===== src/rtl/pipe_hazard_ctrl.sv =====
// pipe_hazard_ctrl: hazard, forwarding and stall control for the
// IF -> irbuffer1 -> EX -> irbuffer2 -> MW pipeline. A private scoreboard
// tracks what sits in MW and write-back so EX operands can be forwarded,
// load-use hazards bubbled and data-memory waits frozen.
module pipe_hazard_ctrl #(
  parameter int CNT_W = 16
) (
  input  logic             clk,
  input  logic             rst,
  input  logic [31:0]      ex_instr,
  input  logic             br_taken,
  input  logic             dmem_ready,
  output logic             pc_en,
  output logic             buf1_en,
  output logic             buf1_flush,
  output logic             buf2_en,
  output logic             buf2_bubble,
  output logic [1:0]       fwd_a,
  output logic [1:0]       fwd_b,
  output logic             mem_wait,
  output logic [CNT_W-1:0] stall_cnt,
  output logic [CNT_W-1:0] flush_cnt
);

  localparam logic [6:0] OP_OP   = 7'b0110011;
  localparam logic [6:0] OP_IMM  = 7'b0010011;
  localparam logic [6:0] OP_LD   = 7'b0000011;
  localparam logic [6:0] OP_ST   = 7'b0100011;
  localparam logic [6:0] OP_BR   = 7'b1100011;
  localparam logic [6:0] OP_LUI  = 7'b0110111;
  localparam logic [6:0] OP_AUI  = 7'b0010111;
  localparam logic [6:0] OP_JAL  = 7'b1101111;
  localparam logic [6:0] OP_JALR = 7'b1100111;

  typedef enum logic {RUN, WAIT} state_t;

  state_t     state, state_nx;
  logic [6:0] opc;
  logic [4:0] rd, rs1, rs2;
  logic       uses_rs1, uses_rs2, writes_rd, is_load, is_mem;

  // scoreboard entries for the MW and write-back stages
  logic       mw_vw, mw_ld, mw_mem;
  logic [4:0] mw_rd;
  logic       wb_vw;
  logic [4:0] wb_rd;

  logic       mem_stall, lu, lu1, lu2;

  // funct3/funct7 fields play no part in hazard detection
  logic       unused_fields;
  assign unused_fields = ^{ex_instr[31:25], ex_instr[14:12]};

  assign opc = ex_instr[6:0];
  assign rd  = ex_instr[11:7];
  assign rs1 = ex_instr[19:15];
  assign rs2 = ex_instr[24:20];

  // decode register usage of the instruction in EX; unknown opcodes use nothing
  always_comb begin
    uses_rs1  = 1'b0;
    uses_rs2  = 1'b0;
    writes_rd = 1'b0;
    is_load   = 1'b0;
    is_mem    = 1'b0;
    case (opc)
      OP_OP:   begin uses_rs1 = 1'b1; uses_rs2 = 1'b1; writes_rd = 1'b1; end
      OP_IMM:  begin uses_rs1 = 1'b1; writes_rd = 1'b1; end
      OP_LD:   begin uses_rs1 = 1'b1; writes_rd = 1'b1; is_load = 1'b1; is_mem = 1'b1; end
      OP_ST:   begin uses_rs1 = 1'b1; uses_rs2 = 1'b1; is_mem = 1'b1; end
      OP_BR:   begin uses_rs1 = 1'b1; uses_rs2 = 1'b1; end
      OP_LUI:  writes_rd = 1'b1;
      OP_AUI:  writes_rd = 1'b1;
      OP_JAL:  writes_rd = 1'b1;
      OP_JALR: begin uses_rs1 = 1'b1; writes_rd = 1'b1; end
      default: ;
    endcase
    if (rd == 5'd0) writes_rd = 1'b0;
  end

  // scoreboard advances only when irbuffer2 loads; a bubble enters MW as all zeros
  always_ff @(posedge clk or posedge rst) begin
    if (rst) begin
      mw_vw  <= 1'b0;
      mw_rd  <= 5'd0;
      mw_ld  <= 1'b0;
      mw_mem <= 1'b0;
      wb_vw  <= 1'b0;
      wb_rd  <= 5'd0;
    end else if (buf2_en) begin
      wb_vw <= mw_vw;
      wb_rd <= mw_rd;
      if (buf2_bubble) begin
        mw_vw  <= 1'b0;
        mw_rd  <= 5'd0;
        mw_ld  <= 1'b0;
        mw_mem <= 1'b0;
      end else begin
        mw_vw  <= writes_rd;
        mw_rd  <= rd;
        mw_ld  <= is_load;
        mw_mem <= is_mem;
      end
    end
  end

  // operand forwarding: a non-load MW result wins over write-back data
  always_comb begin
    fwd_a = 2'b00;
    fwd_b = 2'b00;
    if (uses_rs1 && rs1 != 5'd0) begin
      if (mw_vw && mw_rd == rs1 && !mw_ld) fwd_a = 2'b01;
      else if (wb_vw && wb_rd == rs1)      fwd_a = 2'b10;
    end
    if (uses_rs2 && rs2 != 5'd0) begin
      if (mw_vw && mw_rd == rs2 && !mw_ld) fwd_b = 2'b01;
      else if (wb_vw && wb_rd == rs2)      fwd_b = 2'b10;
    end
  end

  assign lu1 = uses_rs1 && rs1 != 5'd0 && mw_rd == rs1;
  assign lu2 = uses_rs2 && rs2 != 5'd0 && mw_rd == rs2;
  assign lu  = mw_vw && mw_ld && (lu1 || lu2);

  // the access in MW stalls everything until the memory answers
  assign mem_stall = !dmem_ready && (state == WAIT || mw_mem);
  assign mem_wait  = (state == WAIT);

  // FSM state register
  always_ff @(posedge clk or posedge rst) begin
    if (rst) state <= RUN;
    else     state <= state_nx;
  end

  // next state and pipeline controls: memory stall > load-use > taken branch
  always_comb begin
    state_nx    = state;
    pc_en       = 1'b1;
    buf1_en     = 1'b1;
    buf1_flush  = 1'b0;
    buf2_en     = 1'b1;
    buf2_bubble = 1'b0;
    case (state)
      RUN:  if (mw_mem && !dmem_ready) state_nx = WAIT;
      WAIT: if (dmem_ready)            state_nx = RUN;
      default: state_nx = RUN;
    endcase
    if (mem_stall) begin
      pc_en   = 1'b0;
      buf1_en = 1'b0;
      buf2_en = 1'b0;
    end else if (lu) begin
      pc_en       = 1'b0;
      buf1_en     = 1'b0;
      buf2_bubble = 1'b1;
    end else if (br_taken && !rst) begin
      buf1_flush = 1'b1;
    end
  end

  // saturating performance counters
  always_ff @(posedge clk or posedge rst) begin
    if (rst) begin
      stall_cnt <= '0;
      flush_cnt <= '0;
    end else begin
      if ((mem_stall || lu) && stall_cnt != '1) stall_cnt <= stall_cnt + CNT_W'(1);
      if (buf1_flush && flush_cnt != '1)        flush_cnt <= flush_cnt + CNT_W'(1);
    end
  end

endmodule


===== config.mk =====
export PLATFORM = asap7
export DESIGN_NAME = pipe_hazard_ctrl
export DESIGN_NICKNAME = d
export VERILOG_FILES = /design/src/rtl/pipe_hazard_ctrl.sv
export SDC_FILE = /design/constraint.sdc
export NUM_CORES = 1
export LEC_CHECK = 0
export BUFFER_PORTS_ARGS = -buffer_cell BUFx2_ASAP7_75t_R
export CAP_MARGIN = 20
export CORE_MARGIN = 0.5
export CORE_UTILIZATION = 55
export CORNER = TC
export DETAILED_ROUTE_END_ITERATION = 6
export GPL_ROUTABILITY_DRIVEN = 0
export PLACE_DENSITY = 0.86
export SKIP_CTS_REPAIR_TIMING = 1
export SLEW_MARGIN = 40
export SYNTH_ARGS = -nofsm -noshare
export SYNTH_HDL_FRONTEND = slang
export SYNTH_SLANG_ARGS = --single-unit
export TNS_END_PERCENT = 50

===== constraint.sdc =====
# times in ps, capacitances in fF
create_clock -name clk -period 460 [get_ports clk]
set_clock_uncertainty 15 [all_clocks]
set_input_delay 46 -clock clk [delete_from_list [all_inputs] [get_ports clk]]
set_output_delay 46 -clock clk [all_outputs]
set_load 2 [all_outputs]

==> results of run 1 <==
[flip-flops by register name, summed over array words and instances, names as in the netlist]
name and count:
flush_cnt 16, stall_cnt 16, mw_rd 5, wb_rd 5, mem_wait 1, mw_ld 1
mw_mem 1, mw_vw 1, wb_vw 1
[area by class of cell]
cell class                      instances  area [µm²]
Multi-Input combinational cell        170        20.0
Sequential cell                        47        17.8
Tap cell                               62        1.81
Tie cell                               47        2.06
Inverter                               50        2.23
Fill cell                             377        21.4
Clock buffer                            8       0.714
Timing Repair Buffer                   79        5.80
[kinds of logic after synthesis]
family          after synthesis
compound gates               29
xor+xnor                     43
buf+inv                      60
flops                        47
other cells                   1
simple gates                 98
[routing by layer]
metal | GRT usage, % | routed length (µm) | up-vias | part of all wire [%]
M6 | 0 | 0 | 0 | 0
M7 | 0 | 0 | - | 0
M3 | 21.9 | 381 | 172 | 52
M1 | - | - | 1125 | -
M5 | 3.12 | 28 | 0 | 3.8
M2 | 22.2 | 258 | 1643 | 35
M4 | 3.04 | 67 | 42 | 9.1
[cell usage after synthesis, drive strengths merged, types with 6 or more instances]
master | instances | share of area [%]
AND4 | 6 | 1.5
DFFASRHQN | 47 | 44
XNOR2 | 23 | 9.2
OA21 | 13 | 3.2
AND2 | 10 | 2.1
OR5 | 14 | 4.0
BUF | 10 | 2.0
NAND2 | 10 | 2.1
OR4 | 18 | 4.5
AND3 | 6 | 1.3
INV | 50 | 5.4
OR3 | 16 | 3.5
NOR2 | 8 | 1.7
XOR2 | 20 | 7.8
[where the power goes]
group | internal, W | switching, W | leakage, nW
Clock | 0.0000244 | 0.0000367 | 0.784
Combinational | 0.0000583 | 0.0000536 | 25.0
Sequential | 0.000124 | 0.0000229 | 8.06
[path summary, 6_finish.rpt]
path,startpoint,end,slack (ps),cells after the start
worst max-delay path,mw_rd[4]$_DFFE_PP0N_,buf1_flush,27,7
worst min-delay path,ex_instr[8],mw_rd[1]$_DFFE_PP0N_,4,3
worst max register to register,mw_rd[4]$_DFFE_PP0N_,stall_cnt[7]$_DFFE_PP0P_,83,7
worst min register to register,flush_cnt[15]$_DFFE_PP0P_,flush_cnt[15]$_DFFE_PP0P_,42,1
max in group asynchronous,rst,stall_cnt[5]$_DFFE_PP0P_,370,3
min in group asynchronous,rst,flush_cnt[15]$_DFFE_PP0P_,15,3
[worst reg2reg max path, delay by kind of cell (launching register included)]
family	cells	stage delay [ps]
AND/OR/NAND/NOR	4	170
XOR/XNOR	2	75
flip-flops	1	78
buffers and inverters	1	23
[cell usage in the layout, fill, tap and decap left out, types with 2 or more instances in the layout]
master        n
XOR2x2       20
NAND2x1      10
AO22x1        5
BUFx2        83
OR3x1        14
XNOR2x2      17
OR3x2         2
OR4x1        18
BUFx3         3
OR5x1        14
DFFASRHQNx1  47
INVx1        48
AND4x1        6
OA21x2       13
AND5x1        5
NOR2x1        8
AND3x1        6
AND2x2       10
TIEHIx1      47
XNOR2x1       6
OAI21x1       5
OR2x2         4
AO21x1        2
[metrics by stage]
stage	total power, W	instance area [µm²]	worst slack [ps]
after floorplan	0.000227	43.0	60.0
after global placement	0.000259	49.1	94.4
after detailed placement	0.000262	49.1	91.5
after CTS	0.000320	49.8	33.7
after global routing	0.000331	50.5	20.0
final	0.000320	50.5	27.3
==> flow_summary.toml, run 1 <==
[run_status]
status = "complete, no violations"

[timing]
period_needed_ps = 433
tns_ps = 0
relSlewSlack_pct = 53.2
rsz0062_at_grt = "no"
whs_ps = 4.19
drv_slew = 0
setup_violations = 0
max_freq_mhz = 2310
worstMarginPinSlew_ps = 150
min_period_over_period_pct = 94.1
finalHoldViolCount = 0

[power]
powerDensity_mw_per_mm2 = 6350
power.leakage_nw = 33.9
ir_drop_mv = 1.77

[floorplanning]
die_area_um2 = 92.7
rows = 31
fp.dieH_um = 9.63
initial_utilization_pct = 57.0
die_w_um = 9.63
core_area_um2 = 71.9
ios = 78

[flow_run]
timing.max_cap.violations = 0

[placed_design]
place_inst = 446
port_buffers = 67
dpl.hpwl_um = 564

[critical_path]
crit_family = "simple AND/OR/NAND/NOR gates"
start_kind = "flop"
arrival_ps = 372
cp_cell_sequence = "XOR2x2, AND4x1, AND5x1, OR3x2, INVx3, AND2x2, BUFx2"
cp.required_ps = 399
critPathBufInv = 2
path_class = "reg -> out"
end_kind = "primary output"
critPathMaxStageDelay_ps = 78
worstPathMaxFanout = 29
critical_path.slowest_cell = "DFFASRHQNx1"

[cts]
htree_levels = 2
clock-sinks = 47
numCtsBuffers = 5
clkLatencyLatePin_ps = 56
clock_path_buffers = 2
tritoncts = "built"
root_buffer = "BUFx2"
path_clk_slew_ps = 41

[global_route]
grt_use_total_pct = 10.3
grt_pass1_vias = 2859
grt_overflow = 0
grt_max_degree = 49
grt_pass1_wl_um = 1200

[final_layout]
drive_gt1_share_pct = 39.2
layout.nets = 436
final_cells = 463
diodes = 0
area_growth_pct = 23.2
fin_util_pct = 70.2

[detailed_routing]
drt_iter0_markers = 91
via_per_inst = 6.44
drt-total-wl_um = 736
wl_per_cell_um = 1.59
vias = 2982
first_pass_iters = 2
postRouteAntennaNets = 0
remaining_drc_errors = 0

[logic_synthesis]
synth_cells = 278
yosysUniqueCellTypes = 30
ys.warnings.count = 1
synth_adder_area_share_pct = 0
synth_compound_area_share_pct = 8.19
avgSynthCellArea_um2 = 0.147
async_reset_ff_share_pct = 100
ys_seq_area_share_pct = 43.5
synth-seq-cells = 47
synth_comb_area_leader = "simple AND/OR/NAND/NOR gates"
synth_xor_area_share_pct = 17.1
syn_area_um2 = 41.0
synth_ff_type = "DFFASRHQNx1"
yosys.area_share.simple_pct = 23.7

[min_path]
min_path_type = "in -> reg"
Note: power is estimated with default switching activity, not from simulation.
==> inputs of run 2 (changes only) <==
--- a/config.mk
+++ b/config.mk
@@ -13,5 +13,5 @@
 export DETAILED_ROUTE_END_ITERATION = 6
 export GPL_ROUTABILITY_DRIVEN = 0
-export PLACE_DENSITY = 0.86
+export PLACE_DENSITY = 0.82
 export SKIP_CTS_REPAIR_TIMING = 1
 export SLEW_MARGIN = 40
==> constraint.sdc (replaced) <==
# times in ps, capacitances in fF
create_clock -name clk -period 460 [get_ports clk]
set_clock_uncertainty 15 [all_clocks]
set_input_delay 69 -clock clk [delete_from_list [all_inputs] [get_ports clk]]
set_output_delay 69 -clock clk [all_outputs]
set_load 0.5 [all_outputs]
==> flow_summary.toml, run 2 (synthesis results as in run 1) <==
[detailed_routing]
wl_m2_um = 258
postRouteAntennaNets = 0
remaining_drc_errors = 0
wl_m4_um = 67
first_pass_iters = 2
wl_per_cell_um = 1.58
drt-total-wl_um = 714
drt_iter0_markers = 67
top_layer = "M5"
vias = 2905
wl_m3_um = 362
via_per_inst = 6.41

[cts]
root_buffer = "BUFx2"
tritoncts = "built"
numCtsBuffers = 5
clock-sinks = 47
htree_levels = 2
clock_path_buffers = 2
path_clk_slew_ps = 40
clkLatencyLatePin_ps = 55

[floorplanning]
fp.dieH_um = 9.63
die_w_um = 9.63
rows = 31
ios = 78
die_area_um2 = 92.7
core_area_um2 = 71.9
initial_utilization_pct = 57.0

[final_layout]
final_cell_mix = "72 x BUFx2, 48 x INVx1, 47 x DFFASRHQNx1, 47 x TIEHIx1, 20 x XOR2x2"
drive_gt1_share_pct = 37.6
fin_util_pct = 69.4
final_common_cell = "BUFx2"
largestRegisters = "flush_cnt: 16 flops, stall_cnt: 16 flops"
final_cells = 453
diodes = 0
layout.nets = 427
area_growth_pct = 21.7

[critical_path]
end_kind = "primary output"
worstPathMaxFanout = 29
path_class = "reg -> out"
rrSetupSlack_ps = 86
start_kind = "flop"
critical_path.startpoint = "mw_rd[4]$_DFFE_PP0N_"
r2r_start = "stall_cnt[0]$_DFFE_PP0P_"
r2r_cells = 6
r2r-end = "stall_cnt[3]$_DFFE_PP0P_"
arrival_ps = 362
endpoint = "buf1_flush"
cp.required_ps = 376

[timing]
worstMarginPinSlew_ps = 139
rsz0062_at_grt = "no"
relSlewSlack_pct = 56.5
drv_slew = 0
finalHoldViolCount = 0
max_freq_mhz = 2240
tns_ps = 0
min_period_over_period_pct = 97.1
period_needed_ps = 446
setup_violations = 0

[power]
ir_drop_mv = 1.31
powerDensity_mw_per_mm2 = 6210
power.leakage_nw = 33.4

[global_route]
grt_pass1_wl_um = 1190
grt_use_total_pct = 10.1
grt_overflow = 0
grt_max_degree = 49
grt_pass1_vias = 2762

[run_status]
status = "complete, no violations"

[placed_design]
place_inst = 446
port_buffers = 67
dpl.hpwl_um = 545

[flow_run]
timing.max_cap.violations = 0

[min_path]
min_path_type = "in -> reg"
[run 2: cell count changes in the layout (fill, tap and decap cells not counted)]
cell   change
BUFx2     -11
BUFx8      +1
[run 2: through the flow]
step / area [µm²] / total power (W) / hold WS [ps] / setup WS, ps
floorplan: 43.0 / 0.000216 / 41.8 / 37.0
global placement: 49.1 / 0.000248 / 43.9 / 70.5
detailed placement: 49.1 / 0.000249 / 45.9 / 71.0
CTS: 49.8 / 0.000311 / 2.32 / 14.8
global route: 49.8 / 0.000321 / 0.272 / 1.55
finish: 49.8 / 0.000310 / 2.87 / 13.6
[run 2: final cells by class]
cell class	instances	area [µm²]
Tie cell	47	2.06
Clock buffer	7	0.744
Timing Repair Buffer	70	5.15
Multi-Input combinational cell	170	20.0
Tap cell	62	1.81
Inverter	50	2.23
Sequential cell	47	17.8
Fill cell	383	22.0
[run 2: where the power goes]
| group | total [W] | internal, W | switching (W) | leakage, nW |
|---|---|---|---|---|
| Combinational | 0.0000985 | 0.0000570 | 0.0000415 | 24.4 |
| Sequential | 0.000147 | 0.000124 | 0.0000226 | 8.06 |
| Clock | 0.0000642 | 0.0000275 | 0.0000367 | 0.887 |
[run 2: how the worst min path moves through the flow]
stage,start,end,slack (ps),depth (start not counted)
3_3_place_gp,mw_mem$_DFFE_PP0N_,mw_mem$_DFFE_PP0N_,44,1
2_1_floorplan,flush_cnt[15]$_DFFE_PP0P_,flush_cnt[15]$_DFFE_PP0P_,42,1
3_5_place_dp,flush_cnt[15]$_DFFE_PP0P_,flush_cnt[15]$_DFFE_PP0P_,46,1
4_1_cts,dmem_ready,mw_mem$_DFFE_PP0N_,2,2
6_report,dmem_ready,mw_mem$_DFFE_PP0N_,3,2
5_1_grt,dmem_ready,mw_mem$_DFFE_PP0N_,0.3,2
[run 2: layer usage]
| metal | up-vias | track usage, % |
|---|---|---|
| M4 | 41 | 2.54 |
| M7 | - | 0 |
| M1 | 1107 | - |
| M6 | 0 | 0 |
| M2 | 1579 | 23.1 |
| M5 | 0 | 2.83 |
| M3 | 178 | 20.9 |
[run 2: critical path, stage by stage (launching register included)]
cell	delay, ps
DFFASRHQNx1	79
XOR2x2	44
AND4x1	30
AND5x1	44
OR3x2	24
INVx3	25
AND2x2	35
BUFx2	18
==> inputs of run 3 (changes only) <==
Settings changed: SETUP_SLACK_MARGIN from default to 30.0.
==> flow_summary.toml, run 3 (synthesis results as in run 1) <==
[timing]
max_freq_mhz = 2380
tns_ps = 0
min_period_over_period_pct = 91.2
relSlewSlack_pct = 56.4
worstMarginPinSlew_ps = 139
setup_violations = 0
rsz0062_at_grt = "no"
drv_slew = 0
period_needed_ps = 420
finalHoldViolCount = 0

[run_status]
status = "complete, no violations"

[cts]
path_clk_slew_ps = 41
htree_levels = 2
numCtsBuffers = 5
clock_path_buffers = 2
root_buffer = "BUFx2"
clkLatencyLatePin_ps = 55
clock-sinks = 47
tritoncts = "built"

[global_route]
m4_usage_pct = 2.54
grt_use_total_pct = 10.1
m2_usage_pct = 23.1
top_usage_layer = "M2"
grtUsagem3_pct = 20.9
grt_max_degree = 49
grt_pass1_vias = 2762
grt_pass1_wl_um = 1190
grt_overflow = 0

[floorplanning]
die_area_um2 = 92.7
ios = 78
fp.dieH_um = 9.63
die_w_um = 9.63
rows = 31
core_area_um2 = 71.9
initial_utilization_pct = 57.0

[critical_path]
critical_path.slowest_cell = "DFFASRHQNx1"
critPathMaxStageDelay_ps = 79
path_class = "reg -> out"
worstPathMaxFanout = 8
end_kind = "primary output"
cp.required_ps = 376
arrival_ps = 336
cp_cell_sequence = "XOR2x2, AND4x1, AND5x1, OR3x2, INVx6, AND2x2, BUFx2"
start_kind = "flop"

[final_layout]
seqCellArea_um2 = 17.8
area_growth_pct = 22.7
multi_input_area_um2 = 20.0
final_common_cell = "BUFx2"
diodes = 0
layout.nets = 431
design_area_um2 = 50.2
largestRegisters = "flush_cnt: 16 flops, stall_cnt: 16 flops"
final_cell_mix = "72 x BUFx2, 48 x INVx1, 47 x DFFASRHQNx1, 47 x TIEHIx1, 20 x XOR2x2"
nFillCells = 378
drive_gt1_share_pct = 38.2

[detailed_routing]
via_per_inst = 6.47
drt_iter0_markers = 64
postRouteAntennaNets = 0
drt-total-wl_um = 735
remaining_drc_errors = 0
vias = 2957
first_pass_iters = 2
wl_per_cell_um = 1.61

[placed_design]
dpl.hpwl_um = 545
port_buffers = 67
dpl_cell_area_um2 = 49.1

[flow_run]
timing.max_cap.violations = 0

[power]
power.leakage_nw = 34.3
powerDensity_mw_per_mm2 = 6180
ir_drop_mv = 1.32

[min_path]
min_path_type = "in -> reg"
[run 3: cell count changes in the layout (fill, tap and decap cells not counted), sizes merged]
cell | before | now
BUF | 77 | 80
INV | 50 | 51
[run 3: per-layer routing]
layer  wire, µm  up-vias
M1            -     1114
M2          267     1614
M3          375      188
M4           66       41
M5           27        0
M6            0        0
M7            0        -
[run 3: final timing paths]
kind / to / cells after the start / from / slack, ps
setup / recovery: buf1_flush / 7 / mw_rd[4]$_DFFE_PP0N_ / 40
hold / removal: mw_mem$_DFFE_PP0N_ / 2 / dmem_ready / 3
setup reg to reg: stall_cnt[3]$_DFFE_PP0P_ / 6 / stall_cnt[0]$_DFFE_PP0P_ / 86
hold reg to reg: mw_mem$_DFFE_PP0N_ / 1 / mw_mem$_DFFE_PP0N_ / 44
max in group asynchronous: stall_cnt[7]$_DFFE_PP0P_ / 3 / rst / 352
min in group asynchronous: flush_cnt[4]$_DFFE_PP0P_ / 3 / rst / 45
[run 3: final cells by class]
type	count	area share, %
sequential	47	35.5
tie	47	4.09
multi-input combinational	170	39.9
inverter	50	4.53
clock buffer	7	1.48
timing repair inverter	1	0.174
timing repair buffer	73	10.8
tap	62	3.60
[run 3: power by group]
| group | internal [W] | switching, W | leakage, nW | total, W |
|---|---|---|---|---|
| Clock | 0.0000275 | 0.0000369 | 0.887 | 0.0000644 |
| Sequential | 0.000124 | 0.0000226 | 8.06 | 0.000147 |
| Combinational | 0.0000573 | 0.0000418 | 25.4 | 0.0000991 |
| Total | 0.000209 | 0.000101 | 34.3 | 0.000311 |
[run 3: stage by stage]
stage / utilization [%] / setup slack, ps / std cells / power [W] / hold WS [ps]
after floorplan: - / 37.0 / 324 / 0.000216 / 41.8
after global placement: 68.3 / 70.5 / 446 / 0.000248 / 43.9
after detailed placement: 68.3 / 71.0 / 446 / 0.000249 / 45.9
after CTS: 69.4 / 14.8 / 453 / 0.000311 / 2.32
after global routing: 69.9 / 31.3 / 457 / 0.000321 / 0.272
final: 69.9 / 40.3 / 457 / 0.000311 / 2.90
[run 3: worst max-delay path, delay by kind of cell, from the launching register on]
family | cells | cell delay (ps)
buffers and inverters | 2 | 30
AND/OR/NAND/NOR | 4 | 125
XOR/XNOR | 1 | 42
flip-flops | 1 | 79
